==> src/rtl/led_rotation_checker_pkg.sv <==
// Shared definitions for the LED rotation checker: fault codes, FSM states,
// the common start pattern and small helpers used by the checker and its window counter.
package led_rotation_checker_pkg;

  // Also the reset pattern of the companion LED shifter; both sides must agree.
  localparam logic [7:0] DEFAULT_INIT_PATTERN = 8'h1F;

  typedef enum logic [1:0] {
    ERR_NONE    = 2'd0,
    ERR_PATTERN = 2'd1,
    ERR_EARLY   = 2'd2,
    ERR_STALL   = 2'd3
  } err_code_e;

  typedef enum logic [1:0] {
    ST_WAIT_INIT = 2'd0,
    ST_TRACK     = 2'd1,
    ST_FAULT     = 2'd2
  } state_e;

  function automatic logic [7:0] rotl1(input logic [7:0] v);
    return {v[6:0], v[7]};
  endfunction

  // Interval counter width: 16 bits, widened only when the window limit needs more.
  function automatic int gap_width(input longint limit);
    int w;
    w = 16;
    while ((longint'(1) << w) <= limit) w++;
    return w;
  endfunction

endpackage

==> src/rtl/led_rotation_checker_interval_window.sv <==
// Saturating count of clock edges since the last accepted LED value, compared
// against the legal step window [PERIOD-TOL, PERIOD+TOL].
module interval_window
  import led_rotation_checker_pkg::*;
#(
  parameter int unsigned PERIOD = 2,
  parameter int unsigned TOL    = 0
) (
  input  logic clk,
  input  logic rst_n,
  input  logic restart_i,
  input  logic advance_i,
  output logic at_limit_o,
  output logic too_early_o
);

  localparam int W = gap_width(longint'(PERIOD) + longint'(TOL));
  localparam logic [W-1:0] LIMIT_HI = W'(PERIOD + TOL);
  localparam logic [W-1:0] LIMIT_LO = W'(PERIOD - TOL);

  logic [W-1:0] gap_q;
  logic [W-1:0] gap_d;

  always_comb begin
    gap_d = gap_q;
    if (restart_i) begin
      gap_d = W'(1);
    end else if (advance_i && (gap_q != '1)) begin
      gap_d = gap_q + W'(1);
    end
  end

  // NOTE: sequential state uses non-blocking assignments so every flop samples pre-edge values.
  always_ff @(posedge clk or negedge rst_n) begin
    if (!rst_n) begin
      gap_q <= '0;
    end else begin
      gap_q <= gap_d;
    end
  end

  assign at_limit_o  = (gap_q == LIMIT_HI);
  assign too_early_o = (gap_q < LIMIT_LO);

endmodule

==> config.mk <==
export PLATFORM = asap7
export DESIGN_NAME = interval_window
export DESIGN_NICKNAME = d
export VERILOG_FILES = /design/src/rtl/led_rotation_checker_pkg.sv /design/src/rtl/led_rotation_checker_interval_window.sv
export SDC_FILE = /design/constraint.sdc
export NUM_CORES = 1
export LEC_CHECK = 0
export BUFFER_PORTS_ARGS = -buffer_cell BUFx4_ASAP7_75t_R
export CAP_MARGIN = 25
export CORE_UTILIZATION = 59
export CORNER = BC
export DETAILED_ROUTE_END_ITERATION = 8
export PLACE_DENSITY = 0.81
export SYNTH_ARGS = -nofsm -noshare
export SYNTH_HDL_FRONTEND = slang
export SYNTH_SLANG_ARGS = --single-unit
==> constraint.sdc <==
# times in ps, capacitances in fF
create_clock -name clk -period 250 [get_ports clk]
set_input_delay 12.5 -clock clk [delete_from_list [all_inputs] [get_ports clk]]
set_output_delay 12.5 -clock clk [all_outputs]
set_load 1 [all_outputs]
* Word-level counts from Yosys, hierarchy flattened *
Index checks and enable logic that the tools add are counted.

cells by class
  add/sub/neg operators = 1
  order comparisons = 1
  equal/unequal tests = 2
  multiplexer cells = 2
  reductions and logical operators = 2

operators with widths
  kind                   number
  $mux 16                2
  $add 16x1->16 const B  1
  $eq 16x2->1 const B    1
  $lt 16x2->1 const B    1
  $ne 16x16->1 const B   1
  $reduce_bool 2->1      1
  $logic_and 1x1->1      1

word-level totals
  register bits after elaboration = 16
  bits of input ports = 4
  output and inout bits = 2
  logic and storage cells = 9

* Longest topological paths before layout *
Gate-level depths: netlist (run 1).

  depth in word-level cells = 4
  mapped depth = 5
  depth with buffers taken out = 5

* Least setup slack after synthesis (run 1) *
Ideal clock, no wire load.

  path kind = register to register
  start point = reg gap_q[0]
  end point = reg gap_q[9]
  setup time = 14.6 ps
  arrival = 196.0 ps
  data required time = 235.4 ps
  setup slack = 39.3 ps
  cell stages (with the launch flop) = 6
  path buffers = 0
  clock period less this slack = 210.7 ps
  cells stage by stage = DFFASRHQNx1 > OR4x2 > OR3x2 > OR3x2 > XOR2x2 > AND2x2

between the ends
  longest elaborated chain between the ends = 3
  elaborated cells between the ends (all ways) = 6
  those cells by class = add/sub: 1; eq/ne: 1; mux: 2; reduce/logical: 2

ends and longest elaborated chain
  item                                           line                                                                                    source
  from (decl)                                    led_rotation_checker_interval_window.sv:21                                              logic [W-1:0] gap_q;
  from (signal assigned)                         led_rotation_checker_interval_window.sv:38                                              gap_q <= gap_d;
  $add 16x1->16 or $ne 16x16->1 (tied branches)  led_rotation_checker_interval_window.sv:29, led_rotation_checker_interval_window.sv:28
  $mux 16 or $logic_and 1x1->1 (tied branches)   led_rotation_checker_interval_window.sv:28                                              end else if (advance_i && (gap_q != '1)) begin
  $mux 16 or $reduce_bool 2->1 (tied branches)   --

Several ways; a longest one is shown, not always the timed one. The select of a mux whose other input is x is not followed.
A chain may end at the register's enable or synchronous reset.

* Worst setup path after layout (run 1) *
  start point = reg gap_q[8]
  end point = out at_limit_o

between the ends
  longest elaborated chain between the ends = 1

ends and longest elaborated chain
  item         line                                        source
  $eq 16x2->1  led_rotation_checker_interval_window.sv:42  assign at_limit_o = (gap_q == LIMIT_HI);
  to (decl)    led_rotation_checker_interval_window.sv:13  output logic at_limit_o,

No other way between the ends.

==> results.cfg, run 1 <==
[synth]
yosysSeqAreaShare = 0.460
synth.distinct_cells = 27
synth.ff_latch_count = 16
synth_top_cells_by_area = DFFASRHQNx1_ASAP7_75t_R 46%, OAI21x1_ASAP7_75t_R 6.2%, AND3x1_ASAP7_75t_R 4.0%
synth-compound-area-share = 0.159
synth-main-ff-cell = DFFASRHQNx1_ASAP7_75t_R
synthSimpleGateAreaFrac = 0.319
synth.largest_area_cell = DFFASRHQNx1_ASAP7_75t_R
synth.top_cell.area_share = 0.460
synth.cell_area_um2 = 13.2
async_flop_share = 1.00
most_used_standard_cells_in_the_synthesized_netlist = 16 x DFFASRHQNx1_ASAP7_75t_R, 7 x OAI21x1_ASAP7_75t_R, 6 x AND3x1_ASAP7_75t_R
syn_avg_cell_area_um2 = 0.155
synth-warning-count = 1
synthesis.instances = 85
most_common_cell_in_the_netlist = DFFASRHQNx1_ASAP7_75t_R
post_synthesis_xor_xnor_area_fraction = 0.0365
synthAdderAreaFrac = 0
synth_comb_area_leader = simple AND/OR/NAND/NOR gates

[routing]
wl_m3_um = 114
drt_wl_total_um = 227
initialDrtViolationCount = 37
max_layer_used = M5
detail_route.first_pass.iterations = 3
drcViolationCount = 0
ant_nets = 0
drt-vias-per-instance = 6.72
m4_length_um = 18
m2_length_um = 88
wl_per_cell_um = 1.57
routed-via-count = 974

[critical_path]
worst_path_max_delay_cell = DFFASRHQNx1_ASAP7_75t_R
crit_type = reg -> out
worst-path-buf-inv = 2
worst_path_dominant_cell_family = simple AND/OR/NAND/NOR gates
cp-start-kind = flip-flop
critical_path.max_stage_delay_ps = 45
worst-path-max-fanout = 5
crit_path_end_kind = primary output
critPathArrivalTime_ps = 212
path_cells = BUFx3, AND4x2, AND5x1, AND4x1, AND3x1, BUFx4
cp_data_required_time_ps = 238

[outcome]
outcome = finished clean

[global_routing]
grt_overflow_total = 0
global_route_wire_length_before_repair_um = 391
first_global_vias = 877
largest_net_degree_at_the_start_of_global_routing = 17
grt_usage = 0.0694

[die]
row_count = 17
fp.dieArea_um2 = 45.2
coreArea_um2 = 21.6
initial_core_util = 0.611
die_y_um = 6.73
chipWidth_um = 6.73
num_io_pins = 6

[timing]
finalSetupViolations = 0
timing.final.hold_violations = 0
worst_slew_pin_slew_ps = 72.4
worst_clock_skew_ps = 2.56
setup_total_negative_slack_ps = 0
fin_crit_ps = 224
max_freq_mhz = 4460
min_period_over_period = 0.897
relSlewSlack = 0.774
finalMaxSlewViolations = 0
rsz0062_at_grt = false

[job]
maxCapViolations = 0

[cts]
clock_buffers_created_by_tritoncts = 3
clock_path_buffers = 2
number_of_sinks_handled_by_clock_tree_synthesis = 16
clk-insertion-delay-late_ps = 32
cts-resized-gates = 0
tritoncts = built
cts.htree.levels = 1
post_cts_hold_buffer_count = 3
clk_root_buffer_cell = BUFx2_ASAP7_75t_R
cts_post_setup_buffers_inserted = 0
clkSlewWorstSetupHoldPaths_ps = 20

[power_and_ir_drop]
power.leakage_nw = 7.41
power_w = 0.000128
total_power_density_per_cell_area_mw_per_mm2 = 8080
vdd_ir_drop_max_uv = 3090

[cells_and_area]
largest_register_ff_count = 16
core_occupancy_in_the_finished_layout = 0.732
nets = 117
top_regs = gap_q x16
top_register = gap_q
syn_to_final_growth_pct = 19.8
final_layout_size_suffix_gt1_frac = 0.288
antennaDiodeCount = 0

[placed_design]
place_congestion = 0.481
portBuffers = 5
detailed_place_hpwl_um = 163

[hold_path]
timing.hold.worst.class = in -> reg
layout make-up:
class / count / area [um^2]
multi-input cells: 62 / 6.78
flip-flops and latches: 16 / 6.07
fillers: 104 / 5.77
well taps: 34 / 0.991
repair buffers: 9 / 0.816
tie cells: 16 / 0.700
clock buffers: 3 / 0.219
inverters: 5 / 0.219
cells in the final DEF, fill, tap and decap left out, types with 3 or more instances in the layout:
master	netlist	routed
BUFx2_ASAP7_75t_R	1	6
OR3x1_ASAP7_75t_R	5	5
INVx1_ASAP7_75t_R	5	5
DFFASRHQNx1_ASAP7_75t_R	16	16
TIEHIx1_ASAP7_75t_R	1	16
OA211x2_ASAP7_75t_R	3	3
BUFx4_ASAP7_75t_R	0	5
AO21x1_ASAP7_75t_R	4	4
OAI21x1_ASAP7_75t_R	7	7
NAND2x1_ASAP7_75t_R	5	5
OR5x1_ASAP7_75t_R	4	4
OR4x2_ASAP7_75t_R	4	4
AND3x1_ASAP7_75t_R	6	6
AND2x2_ASAP7_75t_R	3	3
routing by layer:
| layer | global-route usage | up-vias |
|---|---|---|
| M7 | 0 | - |
| M6 | 0 | 0 |
| M5 | 0.0259 | 0 |
| M4 | 0.0155 | 7 |
| M3 | 0.130 | 56 |
| M2 | 0.170 | 554 |
| M1 | - | 357 |
kinds of logic after synthesis:
kind of cell,count (synthesis)
AND/OR/NAND/NOR,41
AO/OA/AOI/OAI,18
XOR/XNOR,3
other,1
flip-flops,16
buffers and inverters,6
metrics by stage:
step | worst slack, ps | cell area, um^2 | std cells | hold WS [ps]
4_1_cts | 24.8 | 15.8 | 145 | 1.69
3_5_place_dp | 31.1 | 15.4 | 139 | 22.0
6_report | 25.7 | 15.8 | 145 | 2.15
5_1_grt | 19.2 | 15.8 | 145 | 2.07
3_3_place_gp | 34.3 | 15.4 | 139 | 22.1
2_1_floorplan | 39.3 | 13.8 | 100 | -4.40
final timing paths:
| check | slack (ps) | start | to | cells after the start |
|---|---|---|---|---|
| max | 26 | gap_q[8] | at_limit_o | 6 |
| min | 2 | restart_i | gap_q[15] | 3 |
| max reg2reg | 27 | gap_q[0] | gap_q[9] | 5 |
| min reg2reg | 42 | gap_q[15] | gap_q[15] | 1 |
| max in group asynchronous | 227 | rst_n | gap_q[2] | 3 |
| min in group asynchronous | 11 | rst_n | gap_q[10] | 3 |
where the power goes:
group          switching (W)  internal, W
registers         0.00000323    0.0000573
logic              0.0000113    0.0000104
clock network      0.0000291    0.0000164
total              0.0000436    0.0000841
tightest hold or removal path, delay by kind of cell:
kind / cells / cell delay (ps)
buf+inv: 2 / 29
compound gates: 1 / 6
Note: power is estimated with default switching activity, not from simulation.
==> run 2: changes to the inputs <==
Settings changed: ABC_AREA set to 1, BUFFER_PORTS_ARGS -buffer_cell BUFx4_ASAP7_75t_R to not set, CORE_UTILIZATION 59 to 62, DONT_BUFFER_PORTS set to 1.
==> results.cfg, run 2 <==
[hold_path]
worst_hold_startpoint = restart_i
timing.hold.worst_endpoint = gap_q[1]
timing.hold.worst.class = in -> reg
worst_hold_path.num_cells = 3

[cells_and_area]
antennaDiodeCount = 0
largest_register_ff_count = 16
finalNonFillerCells = 196
top_regs = gap_q x16
top_register = gap_q
final.fill_count = 149
syn_to_final_growth_pct = 12.6
layout.cells.most_common = NOR2x1_ASAP7_75t_R
nets = 164
final_layout_size_suffix_gt1_frac = 0.184
final_cell_mix = 28 x NOR2x1_ASAP7_75t_R, 17 x NAND2x1_ASAP7_75t_R, 16 x DFFASRHQNx1_ASAP7_75t_R, 16 x TIEHIx1_ASAP7_75t_R

[cts]
clock_path_buffers = 2
cts_post_setup_buffers_inserted = 0
clk_root_buffer_cell = BUFx2_ASAP7_75t_R
clkSlewWorstSetupHoldPaths_ps = 20
cts.htree.levels = 1
cts-resized-gates = 0
clock_buffers_created_by_tritoncts = 3
number_of_sinks_handled_by_clock_tree_synthesis = 16
clk-insertion-delay-late_ps = 32
tritoncts = built

[placed_design]
place_congestion = 0.491
post_place_cells = 186
detailed_place_hpwl_um = 231
portBuffers = 0

[routing]
initialDrtViolationCount = 38
routed-via-count = 1147
drcViolationCount = 0
drt-vias-per-instance = 5.85
wl_per_cell_um = 1.47
ant_nets = 0
drt_wl_total_um = 289
detail_route.first_pass.iterations = 3

[critical_path]
cp-start-kind = flip-flop
critPathArrivalTime_ps = 237
rrSetupSlack_ps = 34
r2r_cells = 9
cp_data_required_time_ps = 271
regToRegStartpoint = gap_q[5]
r2r-end = gap_q[8]
worst-path-max-fanout = 9
crit_type = reg -> reg
crit_path_end_kind = flip-flop

[global_routing]
gr-usage-m2 = 0.174
first_global_vias = 1103
grt_overflow_total = 0
largest_net_degree_at_the_start_of_global_routing = 17
grt_usage = 0.0747
globalRoute.busiestLayer = M2
global_route_wire_length_before_repair_um = 493
use_m4 = 0.0160
grt.m3_usage = 0.152

[timing]
min_period_over_period = 0.863
finalSetupViolations = 0
worst_slew_pin_slew_ps = 106
max_freq_mhz = 4630
hold-worst-slack_ps = 5.23
timing.final.hold_violations = 0
relSlewSlack = 0.668
finalMaxSlewViolations = 0
rsz0062_at_grt = false
worst_clock_skew_ps = 2.26
setup_total_negative_slack_ps = 0
fin_crit_ps = 216

[synth]
synth.largest_area_cell = DFFASRHQNx1_ASAP7_75t_R
synth.top_cell.area_share = 0.337
synth.ff_latch_count = 16
syn_avg_cell_area_um2 = 0.133
async_flop_share = 1.00
synth.distinct_cells = 23
synth_top_cells_by_area = DFFASRHQNx1_ASAP7_75t_R 34%, NOR2x1_ASAP7_75t_R 14%, NAND2x1_ASAP7_75t_R 8.3%
most_common_cell_in_the_netlist = NOR2x1_ASAP7_75t_R
synthesis.instances = 135
synth-main-ff-cell = DFFASRHQNx1_ASAP7_75t_R
synth-warning-count = 1
most_used_standard_cells_in_the_synthesized_netlist = 28 x NOR2x1_ASAP7_75t_R, 17 x NAND2x1_ASAP7_75t_R, 16 x DFFASRHQNx1_ASAP7_75t_R
synth.cell_area_um2 = 18.0
yosysSeqAreaShare = 0.337

[die]
fp.dieArea_um2 = 54.6
num_io_pins = 6
initial_core_util = 0.657
coreArea_um2 = 27.4
row_count = 19
die_y_um = 7.39
chipWidth_um = 7.39

[power_and_ir_drop]
vdd_ir_drop_max_uv = 3080
total_power_density_per_cell_area_mw_per_mm2 = 6630
power.leakage_nw = 9.15

[job]
maxCapViolations = 0

[outcome]
outcome = finished clean
==> run 2: changes by cell type in the layout (fill, tap and decap cells not counted), moves of 5 or more <==
cell and change:
AOI21x1_ASAP7_75t_R +10, INVx1_ASAP7_75t_R +7, NAND2x1_ASAP7_75t_R +12, OAI21x1_ASAP7_75t_R +5, NAND3x1_ASAP7_75t_R +5, NOR2x1_ASAP7_75t_R +27, BUFx4_ASAP7_75t_R -5
==> run 2: power by group <==
part,switching (W),internal (W)
combinational,0.0000192,0.00000900
clock,0.0000286,0.0000164
sequential,0.00000328,0.0000579
==> run 2: metal layers <==
metal	part of all wire	wire [um]	vias to the layer above
M1	-	-	465
M3	0.52	150	54
M5	0.024	7	0
M2	0.37	106	619
M4	0.087	25	9
M7	0	0	-
M6	0	0	0
==> run 2: worst max-delay path by stage <==
| stage | startpoint | endpoint | cells after the start |
|---|---|---|---|
| 2_1_floorplan | gap_q[4] | gap_q[0] | 7 |
| 3_3_place_gp | gap_q[5] | gap_q[3] | 8 |
| 3_5_place_dp | gap_q[5] | gap_q[3] | 8 |
| 4_1_cts | gap_q[5] | gap_q[8] | 9 |
| 5_1_grt | gap_q[5] | gap_q[8] | 9 |
| 6_report | gap_q[5] | gap_q[8] | 9 |
==> run 2: cells by family after synthesis <==
group           synth area share
flops                      0.337
xor+xnor                  0.0534
compound gates             0.170
other cells              0.00243
simple gates               0.381
buf+inv                   0.0559
==> run 2: layout make-up <==
class                           instances  area, um^2  share of cell area
Tie cell                               16       0.700              0.0345
Tap cell                               38        1.11              0.0547
Inverter                               13       0.598              0.0295
Clock buffer                            3       0.219              0.0108
Timing Repair Buffer                    9       0.685              0.0338
Multi-Input combinational cell        101        10.9               0.537
Sequential cell                        16        6.07               0.299
==> run 2: what timing repair did <==
item	CTS	global route
hold buffers	7	0
endpoints found under the setup margin	0	0
endpoints found under the hold margin	24	0
==> run 2: worst max-delay path: stages, from the launching register on <==
cell and delay [ps]:
DFFASRHQNx1_ASAP7_75t_R 62, NOR2x1_ASAP7_75t_R 23, NAND2x1_ASAP7_75t_R 13, NOR2x2_ASAP7_75t_R 15
AOI21x1_ASAP7_75t_R 12, BUFx3_ASAP7_75t_R 24, INVx3_ASAP7_75t_R 20, NAND2x1_ASAP7_75t_R 10
AOI21x1_ASAP7_75t_R 9, BUFx2_ASAP7_75t_R 14
==> run 2: through the flow <==
step	instance area (um^2)	total power [W]	setup WS, ps	util
detailed placement	19.5	0.0000861	43.2	0.712
CTS	20.3	0.000136	35.4	0.739
finish	20.3	0.000134	34.2	0.739
floorplan	18.7	0.0000854	47.3	-
global route	20.3	0.000139	25.5	0.739
global placement	19.5	0.0000858	46.4	0.712
==> run 3: changes to the inputs <==
Settings changed: PLACE_DENSITY 0.81 to 0.8.
==> results.cfg, run 3 (synthesis results as in run 2) <==
[global_routing]
global_route_wire_length_before_repair_um = 526
first_global_vias = 1128
grt_usage = 0.0798
grt_overflow_total = 0
largest_net_degree_at_the_start_of_global_routing = 17

[placed_design]
place_congestion = 0.502
detailed_place_hpwl_um = 237
portBuffers = 0
place_worst_setup_slack_ps = 53.0

[critical_path]
worst-path-buf-inv = 2
setup.worst_path.start = gap_q[4]
critical_path.max_stage_delay_ps = 61
worst-path-max-fanout = 8
worst_path_dominant_cell_family = simple AND/OR/NAND/NOR gates
critPathArrivalTime_ps = 228
worst_path_max_delay_cell = DFFASRHQNx1_ASAP7_75t_R
cp_data_required_time_ps = 272
path_cells = NOR2x1, NAND2x1, NOR2x2, AOI21x1, BUFx3, NAND2x1, AOI21x1, BUFx2
regToRegStartpoint = gap_q[4]
rrSetupSlack_ps = 44
r2r_cells = 8
crit_type = reg -> reg
cp-start-kind = flip-flop
crit_path_end_kind = flip-flop
path_depth = 8

[routing]
drt_wl_total_um = 307
routed-via-count = 1202
drt-vias-per-instance = 6.13
detail_route.first_pass.iterations = 2
wl_per_cell_um = 1.57
initialDrtViolationCount = 19
drcViolationCount = 0
ant_nets = 0

[timing]
worst_clock_skew_ps = 2.79
relSlewSlack = 0.655
setup_total_negative_slack_ps = 0
timing.final.hold_violations = 0
worst_slew_pin_slew_ps = 110
finalMaxSlewViolations = 0
rsz0062_at_grt = false
max_freq_mhz = 4850
fin_crit_ps = 206
setup_ws_ps = 43.8
finalSetupViolations = 0
min_period_over_period = 0.825

[cells_and_area]
top_register = gap_q
final_layout_size_suffix_gt1_frac = 0.184
top_regs = gap_q x16
nets = 164
core_occupancy_in_the_finished_layout = 0.739
layout.cells.most_common = NOR2x1_ASAP7_75t_R
final.fill_count = 149
syn_to_final_growth_pct = 12.6
antennaDiodeCount = 0
largest_register_ff_count = 16
final_cell_mix = 28 x NOR2x1_ASAP7_75t_R, 17 x NAND2x1_ASAP7_75t_R, 16 x DFFASRHQNx1_ASAP7_75t_R, 16 x TIEHIx1_ASAP7_75t_R

[cts]
number_of_sinks_handled_by_clock_tree_synthesis = 16
post_cts_hold_buffer_count = 7
clock_path_buffers = 2
clk_root_buffer_cell = BUFx2_ASAP7_75t_R
cts.htree.levels = 1
cts_post_setup_buffers_inserted = 0
clk-insertion-delay-late_ps = 32
clkSlewWorstSetupHoldPaths_ps = 21
tritoncts = built
clock_buffers_created_by_tritoncts = 3
cts-resized-gates = 0

[die]
chipWidth_um = 7.39
die_y_um = 7.39
fp.dieArea_um2 = 54.6
coreArea_um2 = 27.4
num_io_pins = 6
initial_core_util = 0.657
row_count = 19

[power_and_ir_drop]
power_w = 0.000136
power.leakage_nw = 9.15
total_power_density_per_cell_area_mw_per_mm2 = 6700
vdd_ir_drop_max_uv = 2860

[hold_path]
worst_hold_startpoint = restart_i
worst_hold_path.num_cells = 3
timing.hold.worst.class = in -> reg

[job]
maxCapViolations = 0

[outcome]
outcome = finished clean
==> run 3: layer usage <==
metal | vias to the layer above | GRT usage | wire length [um]
M1 | 465 | - | -
M4 | 7 | 0.0176 | 25
M2 | 664 | 0.185 | 114
M7 | - | 0 | 0
M3 | 66 | 0.165 | 162
M6 | 0 | 0 | 0
M5 | 0 | 0.0220 | 5
==> run 3: per-stage QoR <==
step           cells  hold slack, ps  instance area [um^2]
6_report         196            4.48                  20.3
5_1_grt          196            4.79                  20.3
4_1_cts          196            4.64                  20.3
3_5_place_dp     186           -4.05                  19.5
3_3_place_gp     186           -4.11                  19.5
2_1_floorplan    150           -4.40                  18.7
==> run 3: worst paths after layout <==
check                             to
min in group asynchronous   gap_q[3]
max                         gap_q[8]
min reg2reg                gap_q[15]
max in group asynchronous  gap_q[13]
min                         gap_q[1]
max reg2reg                 gap_q[8]
==> run 3: area by class of cell <==
cell class	instances	area, um^2	area share
sequential	16	6.07	0.299
tap	38	1.11	0.0547
timing repair buffer	9	0.685	0.0338
inverter	13	0.598	0.0295
clock buffer	3	0.219	0.0108
multi-input combinational	101	10.9	0.537
tie	16	0.700	0.0345
==> run 3: worst register-to-register path: cells and delay by family (launching register included) <==
family | cells | stage delay (ps)
DFF | 1 | 61
AOI/OAI and AO/OA | 2 | 26
and+or+nand+nor | 4 | 70
buffers and inverters | 2 | 39
==> run 3: report_power, final <==
group | switching (W) | total [W] | internal (W)
clock | 0.0000298 | 0.0000463 | 0.0000164
sequential | 0.00000330 | 0.0000612 | 0.0000579
combinational | 0.0000193 | 0.0000283 | 0.00000901
total | 0.0000524 | 0.000136 | 0.0000833
